File: config.mk
export PLATFORM = asap7
export DESIGN_NAME = ai_accel_wb_master
export DESIGN_NICKNAME = d
export VERILOG_FILES = /design/src/rtl/ai_accel_pkg.sv /design/src/rtl/ai_accel_wb_master_xfer.sv /design/src/rtl/ai_accel_wb_master.sv
export SDC_FILE = /design/constraint.sdc
export NUM_CORES = 1
export LEC_CHECK = 0
export BUFFER_PORTS_ARGS = -buffer_cell BUFx2_ASAP7_75t_R
export CORE_MARGIN = 1
export CORE_UTILIZATION = 26
export CORNER = TC
export CTS_BUF_LIST = BUFx2_ASAP7_75t_R BUFx4_ASAP7_75t_R BUFx8_ASAP7_75t_R
export CTS_CLUSTER_SIZE = 20
export DETAILED_ROUTE_END_ITERATION = 16
export HOLD_SLACK_MARGIN = 8.0
export PLACE_DENSITY_LB_ADDON = 0.1
export SLEW_MARGIN = 20
export SYNTH_ARGS = -nofsm -noshare
export SYNTH_HDL_FRONTEND = slang
export SYNTH_SLANG_ARGS = --single-unit
File: constraint.sdc
# times in ps, capacitances in fF
create_clock -name wb_clk_i -period 320 [get_ports wb_clk_i]
set_input_delay 0 -clock wb_clk_i [delete_from_list [all_inputs] [get_ports wb_clk_i]]
set_output_delay 0 -clock wb_clk_i [all_outputs]
set_load 3 [all_outputs]
File: src/rtl/ai_accel_pkg.sv
`default_nettype none
// ============================================================================
//  Package    : ai_accel_pkg
//  Description: Shared definitions for the AI accelerator and its Wishbone
//               master: operand width, memory map indices, start word and
//               the master sequencing states.
//  Revision   : 1.0 - initial release
// ============================================================================
package ai_accel_pkg;

  // Width of one operand / result word on the streams.
  localparam int TYPE_BW      = 8;
  // Accelerator word map: operands occupy [0, IN_MEM_SIZE), results follow.
  localparam int IN_MEM_SIZE  = 16;
  localparam int OUT_MEM_SIZE = 16;
  // Word index 5 is the "go" register and is never used for operands.
  localparam int GO_INDEX     = 5;
  localparam logic [31:0] GO_WORD = 32'hFFFF_FFFF;

  typedef enum logic [3:0] {
    ST_IDLE   = 4'd0,
    ST_WR_REQ = 4'd1,
    ST_WR_GAP = 4'd2,
    ST_GO_REQ = 4'd3,
    ST_GO_GAP = 4'd4,
    ST_RD_REQ = 4'd5,
    ST_RD_OUT = 4'd6,
    ST_RD_GAP = 4'd7,
    ST_FIN    = 4'd8
  } master_state_t;

  // Map operand number k to its word index, stepping over the go register.
  function automatic logic [8:0] stream_index(input logic [7:0] k);
    return (k < 8'(GO_INDEX)) ? {1'b0, k} : ({1'b0, k} + 9'd1);
  endfunction

  // Byte address of a word index relative to the accelerator base.
  function automatic logic [31:0] word_addr(input logic [31:0] base,
                                            input logic [8:0]  idx);
    return base + {21'd0, idx, 2'b00};
  endfunction

endpackage
`default_nettype wire

File: src/rtl/ai_accel_wb_master_xfer.sv
`default_nettype none
// ============================================================================
//  Module     : wb_single_xfer
//  Description: One Wishbone classic transfer: raise cyc/stb with captured
//               address/we/data, hold until ack, then drop. Optional ack
//               timeout when AI_MASTER_TIMEOUT_EN is defined.
//  Revision   : 1.0 - initial release
// ============================================================================
module wb_single_xfer #(
  parameter int TIMEOUT_CYCLES = 1024
) (
  input  logic        clk,
  input  logic        rst,
  input  logic        launch,
  input  logic [31:0] launch_addr,
  input  logic        launch_we,
  input  logic [31:0] launch_data,
  input  logic        ack,
  output logic        cyc,
  output logic        stb,
  output logic        we,
  output logic [31:0] addr,
  output logic [31:0] data,
  output logic        finish,
  output logic        timed_out
);

  logic active;

  assign cyc = active;
  assign stb = active;

`ifdef AI_MASTER_TIMEOUT_EN
  localparam int CNT_W = $clog2(TIMEOUT_CYCLES + 1);
  logic [CNT_W-1:0] wait_cnt;

  // Count cycles spent with the transfer raised; restarts on every launch.
  always_ff @(posedge clk) begin
    if (rst) begin
      wait_cnt <= '0;
    end else if (!active && launch) begin
      wait_cnt <= '0;
    end else if (active) begin
      wait_cnt <= wait_cnt + 1'b1;
    end
  end

  // An ack in the last allowed cycle still wins over the timeout.
  assign timed_out = active && !ack && (wait_cnt == CNT_W'(TIMEOUT_CYCLES - 1));
`else
  localparam int unused_timeout_cycles = TIMEOUT_CYCLES;
  assign timed_out = 1'b0;
`endif

  assign finish = active && (ack || timed_out);

  // Capture the request on launch, hold it stable, release on ack/timeout.
  // Acks arriving while idle are ignored.
  always_ff @(posedge clk) begin
    if (rst) begin
      active <= 1'b0;
      we     <= 1'b0;
      addr   <= '0;
      data   <= '0;
    end else if (active) begin
      if (ack || timed_out) begin
        active <= 1'b0;
      end
    end else if (launch) begin
      active <= 1'b1;
      we     <= launch_we;
      addr   <= launch_addr;
      data   <= launch_data;
    end
  end

endmodule
`default_nettype wire

File: src/rtl/ai_accel_wb_master.sv
`default_nettype none
// ============================================================================
//  Module     : ai_accel_wb_master
//  Description: Job sequencer for the AI accelerator. Streams operands into
//               the accelerator over Wishbone, writes the go word, then reads
//               results back onto an output stream.
//               Optional macro: AI_MASTER_TIMEOUT_EN (per-transfer ack
//               timeout with sticky error flag).
//  Revision   : 1.0 - initial release
// ============================================================================
module ai_accel_wb_master
  import ai_accel_pkg::*;
#(
  parameter logic [31:0] ADDR_OFFSET    = 32'h3010_0000,
  parameter int          TIMEOUT_CYCLES = 1024
) (
  input  logic               wb_clk_i,
  input  logic               wb_rst_i,
  input  logic               start,
  input  logic [7:0]         in_count,
  input  logic [7:0]         out_count,
  input  logic [TYPE_BW-1:0] in_data,
  input  logic               in_valid,
  output logic               in_ready,
  output logic [TYPE_BW-1:0] out_data,
  output logic               out_valid,
  input  logic               out_ready,
  output logic               busy,
  output logic               done,
  output logic               error,
  output logic               wb_cyc_o,
  output logic               wb_stb_o,
  output logic               wb_we_o,
  output logic [31:0]        wb_addr_o,
  output logic [31:0]        wb_data_o,
  input  logic [31:0]        wb_data_i,
  input  logic               wb_ack_i
);

  master_state_t      state, state_nxt;
  logic [7:0]         in_cnt, out_cnt;
  logic [7:0]         wr_k, rd_j;
  logic               issued;
  logic [TYPE_BW-1:0] out_data_q;

  logic               launch, launch_we;
  logic [31:0]        launch_addr, launch_data;
  logic               xfer_finish, xfer_timeout;
  logic               job_start;

  // Only the result bits of the read bus are consumed.
  logic unused_rdata_bits;
  assign unused_rdata_bits = ^wb_data_i[31:TYPE_BW];

  assign job_start = (state == ST_IDLE) && start;
  assign out_data  = out_data_q;

  wb_single_xfer #(
    .TIMEOUT_CYCLES(TIMEOUT_CYCLES)
  ) u_xfer (
    .clk        (wb_clk_i),
    .rst        (wb_rst_i),
    .launch     (launch),
    .launch_addr(launch_addr),
    .launch_we  (launch_we),
    .launch_data(launch_data),
    .ack        (wb_ack_i),
    .cyc        (wb_cyc_o),
    .stb        (wb_stb_o),
    .we         (wb_we_o),
    .addr       (wb_addr_o),
    .data       (wb_data_o),
    .finish     (xfer_finish),
    .timed_out  (xfer_timeout)
  );

  // Next state, transfer requests and stream handshakes.
  always_comb begin
    state_nxt   = state;
    launch      = 1'b0;
    launch_we   = 1'b1;
    launch_addr = word_addr(ADDR_OFFSET, stream_index(wr_k));
    launch_data = {{(32-TYPE_BW){1'b0}}, in_data};
    in_ready    = 1'b0;
    out_valid   = 1'b0;
    done        = 1'b0;
    busy        = (state != ST_IDLE) && (state != ST_FIN);
    case (state)
      ST_IDLE: begin
        if (start) begin
          state_nxt = (in_count == 8'd0) ? ST_GO_REQ : ST_WR_REQ;
        end
      end
      ST_WR_REQ: begin
        in_ready = !issued;
        launch   = in_valid && !issued;
        if (xfer_timeout)     state_nxt = ST_FIN;
        else if (xfer_finish) state_nxt = ST_WR_GAP;
      end
      ST_WR_GAP: begin
        state_nxt = (wr_k == in_cnt) ? ST_GO_REQ : ST_WR_REQ;
      end
      ST_GO_REQ: begin
        launch      = !issued;
        launch_addr = word_addr(ADDR_OFFSET, 9'(GO_INDEX));
        launch_data = GO_WORD;
        if (xfer_timeout)     state_nxt = ST_FIN;
        else if (xfer_finish) state_nxt = ST_GO_GAP;
      end
      ST_GO_GAP: begin
        state_nxt = (out_cnt == 8'd0) ? ST_FIN : ST_RD_REQ;
      end
      ST_RD_REQ: begin
        launch      = !issued;
        launch_we   = 1'b0;
        launch_addr = word_addr(ADDR_OFFSET, 9'(IN_MEM_SIZE) + {1'b0, rd_j});
        launch_data = '0;
        if (xfer_timeout)     state_nxt = ST_FIN;
        else if (xfer_finish) state_nxt = ST_RD_OUT;
      end
      ST_RD_OUT: begin
        out_valid = 1'b1;
        if (out_ready) state_nxt = ST_RD_GAP;
      end
      ST_RD_GAP: begin
        state_nxt = (rd_j == out_cnt) ? ST_FIN : ST_RD_REQ;
      end
      ST_FIN: begin
        done      = 1'b1;
        state_nxt = ST_IDLE;
      end
      default: state_nxt = ST_IDLE;
    endcase
  end

  // State register.
  always_ff @(posedge wb_clk_i) begin
    if (wb_rst_i) state <= ST_IDLE;
    else          state <= state_nxt;
  end

  // Job counts, operand/result counters and the one-launch-per-state flag.
  always_ff @(posedge wb_clk_i) begin
    if (wb_rst_i) begin
      in_cnt  <= '0;
      out_cnt <= '0;
      wr_k    <= '0;
      rd_j    <= '0;
      issued  <= 1'b0;
    end else begin
      if (job_start) begin
        in_cnt  <= in_count;
        out_cnt <= out_count;
        wr_k    <= '0;
        rd_j    <= '0;
      end
      if (launch)           issued <= 1'b1;
      else if (xfer_finish) issued <= 1'b0;
      if (state == ST_WR_REQ && xfer_finish && !xfer_timeout) wr_k <= wr_k + 8'd1;
      if (state == ST_RD_OUT && out_ready)                    rd_j <= rd_j + 8'd1;
    end
  end

  // Register the result word when its read is acknowledged.
  always_ff @(posedge wb_clk_i) begin
    if (wb_rst_i) begin
      out_data_q <= '0;
    end else if (state == ST_RD_REQ && xfer_finish && !xfer_timeout) begin
      out_data_q <= wb_data_i[TYPE_BW-1:0];
    end
  end

`ifdef AI_MASTER_TIMEOUT_EN
  logic error_q;

  // Sticky timeout flag, cleared by reset or the next accepted start.
  always_ff @(posedge wb_clk_i) begin
    if (wb_rst_i)          error_q <= 1'b0;
    else if (job_start)    error_q <= 1'b0;
    else if (xfer_timeout) error_q <= 1'b1;
  end

  assign error = error_q;
`else
  assign error = 1'b0;
`endif

endmodule
`default_nettype wire

==> impl_results.md, run 1 <==
- Tot Pwr: ~1.2 mW
- Final Hold Viols: 0
- Routed wire length: 1370 um
- CTS clock-pin slew for the worst setup and hold paths: 22 ps
- CTS Buf Count: 9
- Hold_sp: out_ready
- YS warnings: 1
- DR WL M3: 623 um
- Clk Latency, worst-skew pair: ~63 ps
- Core Area: 213 um2
- Port-buffer cells: 96
- Final non-filler cell area: a little over 70 um2
- Final Util: 33.4%
- Avg Inst Size Synth: 0.123 um2
- Post-CTS sizing: 0
- Clock Power Share: 13.7%
- Area contributors post-synth: DFFHQNx1, BUFx2, OA211x2
- Post-synth top area share: between 30% and 40%
- Max Fclk: 3290 MHz
- Pint: 0.707 mW
- Remaining antenna violation count: 0
- Slew margin rel.: 62.0%
- Req. time, crit path: 372 ps
- Post-synthesis instance total: roughly 460
- Clock Tree Root: BUFx4
- Placement Cell Area: about 63 um2
- Vias: 4446
- M4 wire len: 78 um
- Routability cong.: 0.510
- Gate power share: ~53%
- Worst-case clock buffer depth: 2
- Critical Path End Type: register
- Outcome: finished, final reports clean
- Fin crit period: 304 ps
- Hold Path Class: input port to register
- Gr usage total: 6.01%
- Fraction of layout instances using a drive strength above 1: 53.3%
- Diode count: 0
- Worst Setup SP: state[1]$_SDFFE_PP0P_
- Avg WL per Cell: approximately 1.9 um
- Crit path cell chain: NAND2x2 > OR4x1 > BUFx6f > NAND2x1 > OA211x2 > BUFx2
- Worst Tran Pin Value: between 100 and 150 ps
- VDD IR-drop max: 3.96 mV
- Most frequent cells in the layout: BUFx2, DFFHQNx1, INVx1
- Overall die area: around 280 um2
- Setup_tns: 0 ps
- Area leader, netlist: DFFHQNx1
- Hpwl dp: 998 um
- Global-route wire length before repair: 2140 um
- Die Y: 16.7 um
- Flops & latches, synth: 66
- Die width: 16.7 um
- Synth unique cells: 31
- Pwr Density: about 16000 nW/um2
- Reg2reg setup slack: 16 ps
- Critical path class: register to register
- Std cell rows: between 50 and 60
- Seq pwr share: between 30% and 40%
- Crit path DAT: 356 ps
- Lkg Pwr: 67.0 nW
- CP max-delay cell: DFFHQNx1
- CP max FO: 14
- Initial core utilization: 26.2%
- Slew Limit Fails: 0
- Fin Clk Skew: 3.48 ps
- CTS tree: built
- Crit path largest cell delay: 88 ps
- Drt pass-1 iters: 4
- Sequential cell area fraction in the yosys report: 34.4%
- RSZ-0062 raised after global routing: no
- Most common cell after layout, fill and taps aside: BUFx2
- Largest net degree at the start of global routing: 32
- Critical path launch point type: register
- First DRT Iteration DRCs: 55
- Synthesis-to-layout area growth: 27.5%
- NetSw: 0.453 mW
- Nets@finish: 680
- Vias in the first global route: 4297
- Residual DRC count: 0
- Final period utilization: 95.0%
- H-tree depth: 3
- M2 wire length: 626 um
- Final setup vio count: 0
- Max Cap Viol: 0
- RR Startpoint: state[1]$_SDFFE_PP0P_
- Switching Fraction: 39.1%
- Io pins: 142
- Synthesized area: 56.0 um2
- GR Overflow Total: 0
- Clk sinks: 66
- Vias per inst: 6.08
-- synth_stat cells, drive strengths merged --
| cell type | n |
|---|---|
| AO32 | 1 |
| OR2 | 12 |
| XNOR2 | 16 |
| AND3 | 10 |
| AOI211 | 7 |
| AOI21 | 10 |
| XOR2 | 9 |
| TIELO | 1 |
| INV | 52 |
| AND5 | 6 |
| OAI21 | 3 |
| BUF | 80 |
| AND4 | 8 |
| DFFHQN | 66 |
| OR3 | 16 |
| OA21 | 15 |
| OAI22 | 8 |
| AOI221 | 2 |
| OR5 | 5 |
| AO21 | 21 |
| NOR2 | 7 |
| AND2 | 7 |
| OA211 | 42 |
| NAND2 | 37 |
| OR4 | 14 |
-- power groups by stage --
| stage | logic (mW) | registers [mW] | clock network, mW |
|---|---|---|---|
| 2_1_floorplan | 0.479 | 0.392 | 0 |
| 3_3_place_gp | 0.578 | 0.402 | 0 |
| 3_5_place_dp | 0.578 | 0.402 | 0 |
| 4_1_cts | 0.616 | 0.391 | 0.164 |
| 5_1_grt | 0.642 | 0.394 | 0.172 |
| 6_report | 0.610 | 0.390 | 0.159 |
-- cell type report --
class	instances	area (um2)
Tap cell	108	3.15
Fill cell	1086	142
Inverter	52	2.27
Clock buffer	10	1.09
Multi-Input combinational cell	256	28.2
Timing Repair Buffer	212	16.1
Tie cell	21	0.919
Clock inverter	6	0.379
Sequential cell	66	19.2
-- metrics by stage --
stage	cells	worst slack [ps]	hold slack, ps
after floorplan	475	39.9	16.4
after global placement	624	24.5	35.8
after detailed placement	624	22.0	35.9
after CTS	731	15.4	10.3
after global routing	731	4.52	12.6
final	731	16.2	14.1
-- repair_timing --
item / 4_1_cts / 5_1_grt
setup buffers: 0 / 0
hold endpoints to repair: 53 / 0
hold buffers: 91 / 0
-- final timing paths --
| kind | cells past startpoint | end |
|---|---|---|
| max reg2reg | 6 | out_cnt[4]$_SDFFE_PP0P_ |
| max | 6 | out_cnt[4]$_SDFFE_PP0P_ |
| min | 4 | state[3]$_SDFFE_PP0P_ |
| min reg2reg | 1 | u_xfer.addr[8]$_SDFFE_PP0P_ |
-- worst max-delay path: cells and delay by family (launching register included) --
| family | cells | cell delay (ps) |
|---|---|---|
| AO/OA/AOI/OAI | 1 | 28 |
| flip-flops | 1 | 88 |
| buffers and inverters | 2 | 59 |
| AND/OR/NAND/NOR | 3 | 113 |
-- layer usage --
layer	global-route usage, %	vias up	part of all wire, %
M7	0	-	0
M6	0	0	0
M2	14.2	2361	46
M4	1.77	53	5.7
M3	11.3	217	45
M1	-	1815	-
M5	1.98	0	3.2
-- registers in the layout, indices dropped and copies added, names as in the netlist --
signal / cells
in_cnt: 8
issued: 1
out_cnt: 8
out_data: 8
rd_j: 8
state: 4
u_xfer.addr: 10
u_xfer.cyc: 1
u_xfer.data: 9
u_xfer.we: 1
wr_k: 8
-- cell families after synthesis --
| kind of cell | share of synthesized area, % |
|---|---|
| flops | 34.4 |
| xor+xnor | 7.17 |
| compound gates | 22.7 |
| other cells | 0.0782 |
| simple gates | 20.5 |
| buf+inv | 15.2 |
(Power assumes the default switching activity.)
==> run 2: changes to the inputs <==
--- a/config.mk
+++ b/config.mk
@@ -9,7 +9,7 @@
 export CORE_MARGIN = 1
 export CORE_UTILIZATION = 26
 export CORNER = TC
-export CTS_BUF_LIST = BUFx2_ASAP7_75t_R BUFx4_ASAP7_75t_R BUFx8_ASAP7_75t_R
+export CTS_BUF_LIST = BUFx8_ASAP7_75t_R
 export CTS_CLUSTER_SIZE = 20
 export DETAILED_ROUTE_END_ITERATION = 16
 export HOLD_SLACK_MARGIN = 8.0
==> run 2 against run 1 <==
Net effect:
- cell count down 5.2%
- worst hold slack worse by 2.9 ps
- first-iteration DRC count up 22%
- clock skew down 0.77 ps
- critical endpoint is now rd_j[4]$_SDFFE_PP0P_
- highest routed layer unchanged
==> impl_results.md, run 2 (same netlist as run 1, synthesis figures left out) <==
- Most frequent cells in the layout: BUFx2, DFFHQNx1, INVx1
- RSZ-0062 raised after global routing: no
- Clk Latency, worst-skew pair: 54 ps
- Die width: 16.7 um
- Critical path launch point type: register
- Crit path DAT: between 300 and 400 ps
- Nets@finish: 642
- Grt M3 use: a little over a tenth
- Critical path class: register to register
- Residual DRC count: 0
- Final Util: 32.5%
- Vias per inst: 6.21
- Synthesis-to-layout area growth: 23.7%
- Fraction of layout instances using a drive strength above 1: 50.3%
- Gr usage total: 5.91%
- Clock Power Share: 17.5%
- Overall die area: 278 um2
- Largest registers: u_xfer.addr (10), u_xfer.data (9)
- Port-buffer cells: 96
- Slew Limit Fails: 0
- Clk sinks: 66
- Setup_tns: 0 ps
- R2R depth: 5
- CP max FO: 9
- Avg WL per Cell: 1.94 um
- Pwr Density: 17100 nW/um2
- Hold Path Stages: 4
- Most common cell after layout, fill and taps aside: BUFx2
- Critical Path End Type: register
- Initial core utilization: 26.2%
- Clock Tree Root: BUFx8
- Io pins: about 140
- Hpwl dp: 998 um
- CP delay by family, top: simple AND/OR/NAND/NOR gates
- Outcome: finished, final reports clean
- First DRT Iteration DRCs: 67
- Req. time, crit path: 357 ps
- Hold WS: 11.2 ps
- Final period utilization: between 90 and 100%
- Switching Fraction: between 30% and 40%
- Routed wire length: 1350 um
- Diode count: 0
- Final Hold Viols: 0
- Drt pass-1 iters: 3
- M2 GRT Util: 14.1%
- Die Y: 16.7 um
- Remaining antenna violation count: 0
- Crit path largest cell delay: 83 ps
- Crit path cell chain: NAND2x2 > OR4x1 > NAND2x1 > OA211x2 > AOI211x1
- Slew margin rel.: 61.7%
- Final setup vio count: 0
- CTS clock-pin slew for the worst setup and hold paths: about 15 ps
- Largest net degree at the start of global routing: 32
- Lkg Pwr: 64.4 nW
- Grt peak-use layer: M2
- Std cell rows: 54
- Total stage count of the critical path: 5
- Largest reg by FF count: u_xfer.addr
- Gate power share: 49.3%
- Fill cells: 1060
- VDD IR-drop max: 4.01 mV
- Worst Tran Pin Value: 122 ps
- Routability cong.: 0.510
- GR Overflow Total: 0
- Max Fclk: 3340 MHz
- WP buf/inv: 0
- Max Cap Viol: 0
- CP max-delay cell: DFFHQNx1
- Vias: roughly 4300
- Core Area: 213 um2
- Max reg flops: 10
- Setup Buffers After CTS: 0
- Hold Path Class: input port to register
- Fin crit period: 300 ps
- Seq pwr share: around a third
- Pint: 0.734 mW
- Fin Clk Skew: 2.71 ps
- CTS tree: built
- Vias in the first global route: 4098
- NetSw: 0.449 mW
- Global-route wire length before repair: 2100 um
- CTS Buf Count: 9
- GR Layer Usage M4: about 1.8%
- H-tree depth: 3
- Worst-case clock buffer depth: 2
run 2: changes by cell type in the layout (fill, tap and decap cells not counted):
cell   delta
BUFx8     +9
BUFx2    -38
BUFx4     -9
run 2: path summary, 6_finish.rpt:
path	from	endpoint	slack, ps
setup / recovery	state[1]$_SDFFE_PP0P_	rd_j[4]$_SDFFE_PP0P_	20
hold / removal	out_count[3]	out_cnt[3]$_SDFFE_PP0P_	11
setup reg to reg	state[1]$_SDFFE_PP0P_	rd_j[4]$_SDFFE_PP0P_	20
hold reg to reg	u_xfer.addr[8]$_SDFFE_PP0P_	u_xfer.addr[8]$_SDFFE_PP0P_	58
run 2: area by class of cell:
class                      instances  area (um2)  area share, %
clock buffer                      10        1.75           2.53
sequential                        66        19.2           27.8
clock inverter                     6       0.379          0.547
tap                              108        3.15           4.55
tie                               21       0.919           1.33
inverter                          52        2.27           3.28
multi-input combinational        256        28.2           40.7
timing repair buffer             174        13.3           19.3
run 2: layer usage:
layer / vias up / wire, um
M1: 1739 / -
M2: 2301 / 624
M3: 206 / 594
M4: 57 / 76
M5: 0 / 50
M6: 0 / 0
M7: - / 0
run 2: what timing repair did:
item,in CTS,in global routing
hold buffers,53,0
gates resized for setup,0,0
hold endpoints to repair,45,0
run 2: per-stage QoR:
stage	instance area, um2	setup slack [ps]	instances	power (mW)
after floorplan	56.8	39.9	475	0.871
after global placement	63.2	24.5	624	0.980
after detailed placement	63.2	22.0	624	0.980
after CTS	69.2	20.0	693	1.20
after global routing	69.2	7.54	693	1.23
final	69.2	20.4	693	1.18
run 2: power by group through the flow:
stage	clock, mW	sequential (mW)	combinational, mW
finish	0.207	0.393	0.583
global route	0.221	0.397	0.613
CTS	0.213	0.394	0.590
detailed placement	0	0.402	0.578
global placement	0	0.402	0.578
floorplan	0	0.392	0.479
run 2: worst min-delay path, stage by stage:
cell	delay (ps)
BUFx2	15
BUFx2	17
BUFx2	17
OA211x2	29
==> run 3: changes to the inputs <==
--- a/config.mk
+++ b/config.mk
@@ -7,7 +7,7 @@
 export LEC_CHECK = 0
 export BUFFER_PORTS_ARGS = -buffer_cell BUFx2_ASAP7_75t_R
 export CORE_MARGIN = 1
-export CORE_UTILIZATION = 26
+export CORE_UTILIZATION = 40
 export CORNER = TC
 export CTS_BUF_LIST = BUFx8_ASAP7_75t_R
 export CTS_CLUSTER_SIZE = 20
==> run 3 against run 2 <==
Net effect:
- critical path type unchanged
- via count fell by 0.23%
- maximum frequency fell by 3.8%
- global-route usage rose by 2.0 points
- combinational power fell by 3.8%
- non-clock buffer count fell by 4
- sequential share of layout area rose by 0.58 points
- cell count fell by 3.9%
- first-iteration DRC count rose by 1.5%
- count of clock-buffer cells in the layout fell by 1
- worst hold slack got worse by 1.8 ps
- clock skew barely moved
==> impl_results.md, run 3 (same netlist as run 1, synthesis figures left out) <==
- Slew Limit Fails: 0
- Final Hold Viols: 0
- Core Area: 137 um2
- Vias: 4293
- Gr usage total: 7.90%
- M4 wire len: 85 um
- Std cell rows: 43
- Fin Clk Skew: 2.73 ps
- Max reg flops: 10
- Fraction of layout instances using a drive strength above 1: 49.5%
- Largest registers: u_xfer.addr (10), u_xfer.data (9)
- Most frequent cells in the layout: BUFx2, DFFHQNx1, INVx1
- Diode count: 0
- Critical path launch point type: register
- Final non-filler cell total: roughly 670
- Max Cap Viol: 0
- Hold Path Stages: 5
- CP max FO: 11
- Pwr Density: 16900 nW/um2
- GR Overflow Total: 0
- First DRT Iteration DRCs: just under 70
- Nets@finish: 638
- Synthesis-to-layout area growth: 21.2%
- Initial core utilization: 40.9%
- Largest net degree at the start of global routing: 46
- Setup Buffers After CTS: 0
- Worst-case clock buffer depth: 2
- CTS clock-pin slew for the worst setup and hold paths: 15 ps
- Io pins: 142
- Most common cell after layout, fill and taps aside: BUFx2
- Vias in the first global route: 4080
- Die width: 13.8 um
- M2 wire length: between 500 and 600 um
- Final period utilization: 97.3%
- Cells after DPL: around 600
- Slew margin rel.: 56.4%
- Hpwl dp: slightly below 900 um
- Post-CTS sizing: 0
- Final setup vio count: 0
- H-tree depth: 3
- DR WL M3: roughly 570 um
- Drt pass-1 iters: 3
- Die Y: ~14 um
- RSZ-0062 raised after global routing: no
- Critical Path End Type: register
- Lkg Pwr: 63.0 nW
- Req. time, crit path: 365 ps
- Clock Tree Root: BUFx8
- Outcome: finished, final reports clean
- VDD IR-drop max: 5.48 mV
- Routability cong.: 0.548
- Largest reg by FF count: u_xfer.addr
- Avg WL per Cell: between 1.5 and 2 um
- Crit path DAT: approximately 360 ps
- Remaining antenna violation count: 0
- Setup_tns: 0 ps
- Routed wire length: roughly 1200 um
- R2R depth: 5
- Overall die area: 191 um2
- Fin crit period: 311 ps
- Max Fclk: about 3200 MHz
- CTS tree: built
- Global-route wire length before repair: roughly 1900 um
- Hold Path Class: input port to register
- Port-buffer cells: 96
- CTS Buf Count: 9
- Clk Latency, worst-skew pair: 54 ps
- Vias per inst: around 6.4
- Critical path class: register to register
- Residual DRC count: 0
- Worst Tran Pin Value: 140 ps
- Clk sinks: 66
run 3: cell types whose count changed in the layout (fill, tap and decap cells not counted), sizes merged:
cell and delta:
BUF -5
run 3: critical path, stage by stage (launching register included):
cell and delay, ps:
DFFHQNx1 93, NAND2x2 24, OR5x1 90, NAND2x2 49
OA21x2 33, NOR2x1 9
run 3: layout make-up:
class	instances	area, um2
Clock inverter	6	0.321
Multi-Input combinational cell	256	28.2
Clock buffer	9	1.57
Inverter	52	2.27
Tie cell	21	0.919
Fill cell	736	68.8
Tap cell	86	2.51
Sequential cell	66	19.2
Timing Repair Buffer	170	12.8
run 3: repair_timing:
item                                    CTS  global route
endpoints found under the hold margin    47             0
hold buffers                             54             0
endpoints found under the setup margin    0             0
run 3: final timing paths:
check                                            startpoint                            to  slack (ps)
worst min-delay path                               wb_rst_i  u_xfer.addr[28]$_SDFFE_PP0P_           9
worst max-delay path                  state[1]$_SDFFE_PP0P_          wr_k[0]$_SDFFE_PP0P_           9
worst min register to register  u_xfer.addr[8]$_SDFFE_PP0P_   u_xfer.addr[8]$_SDFFE_PP0P_          58
worst max register to register        state[1]$_SDFFE_PP0P_          wr_k[0]$_SDFFE_PP0P_           9
run 3: through the flow:
stage	instance area [um2]	hold WS, ps	power, mW	util (%)	setup slack [ps]
final	67.8	9.36	1.15	49.6	8.65
after global routing	67.8	9.44	1.19	49.6	2.38
after CTS	67.8	8.63	1.15	49.6	11.1
after detailed placement	62.0	35.5	0.958	45.4	14.7
after global placement	62.0	35.7	0.956	45.4	17.6
after floorplan	56.8	16.4	0.871	-	39.9
run 3: power by group:
part,switching (mW),total (mW),internal [mW],leakage (nW)
logic,0.299,0.561,0.263,45.9
clock network,0.0904,0.190,0.0994,2.40
registers,0.0459,0.396,0.350,14.7
total,0.435,1.15,0.712,63.0
run 3: routing by layer:
metal	part of all wire [%]	global-route usage, %	vias to the layer above
M2	42	17.5	2293
M5	4.1	2.90	0
M4	7.0	2.76	68
M1	-	-	1730
M7	0	0	-
M3	47	15.4	202
M6	0	0	0
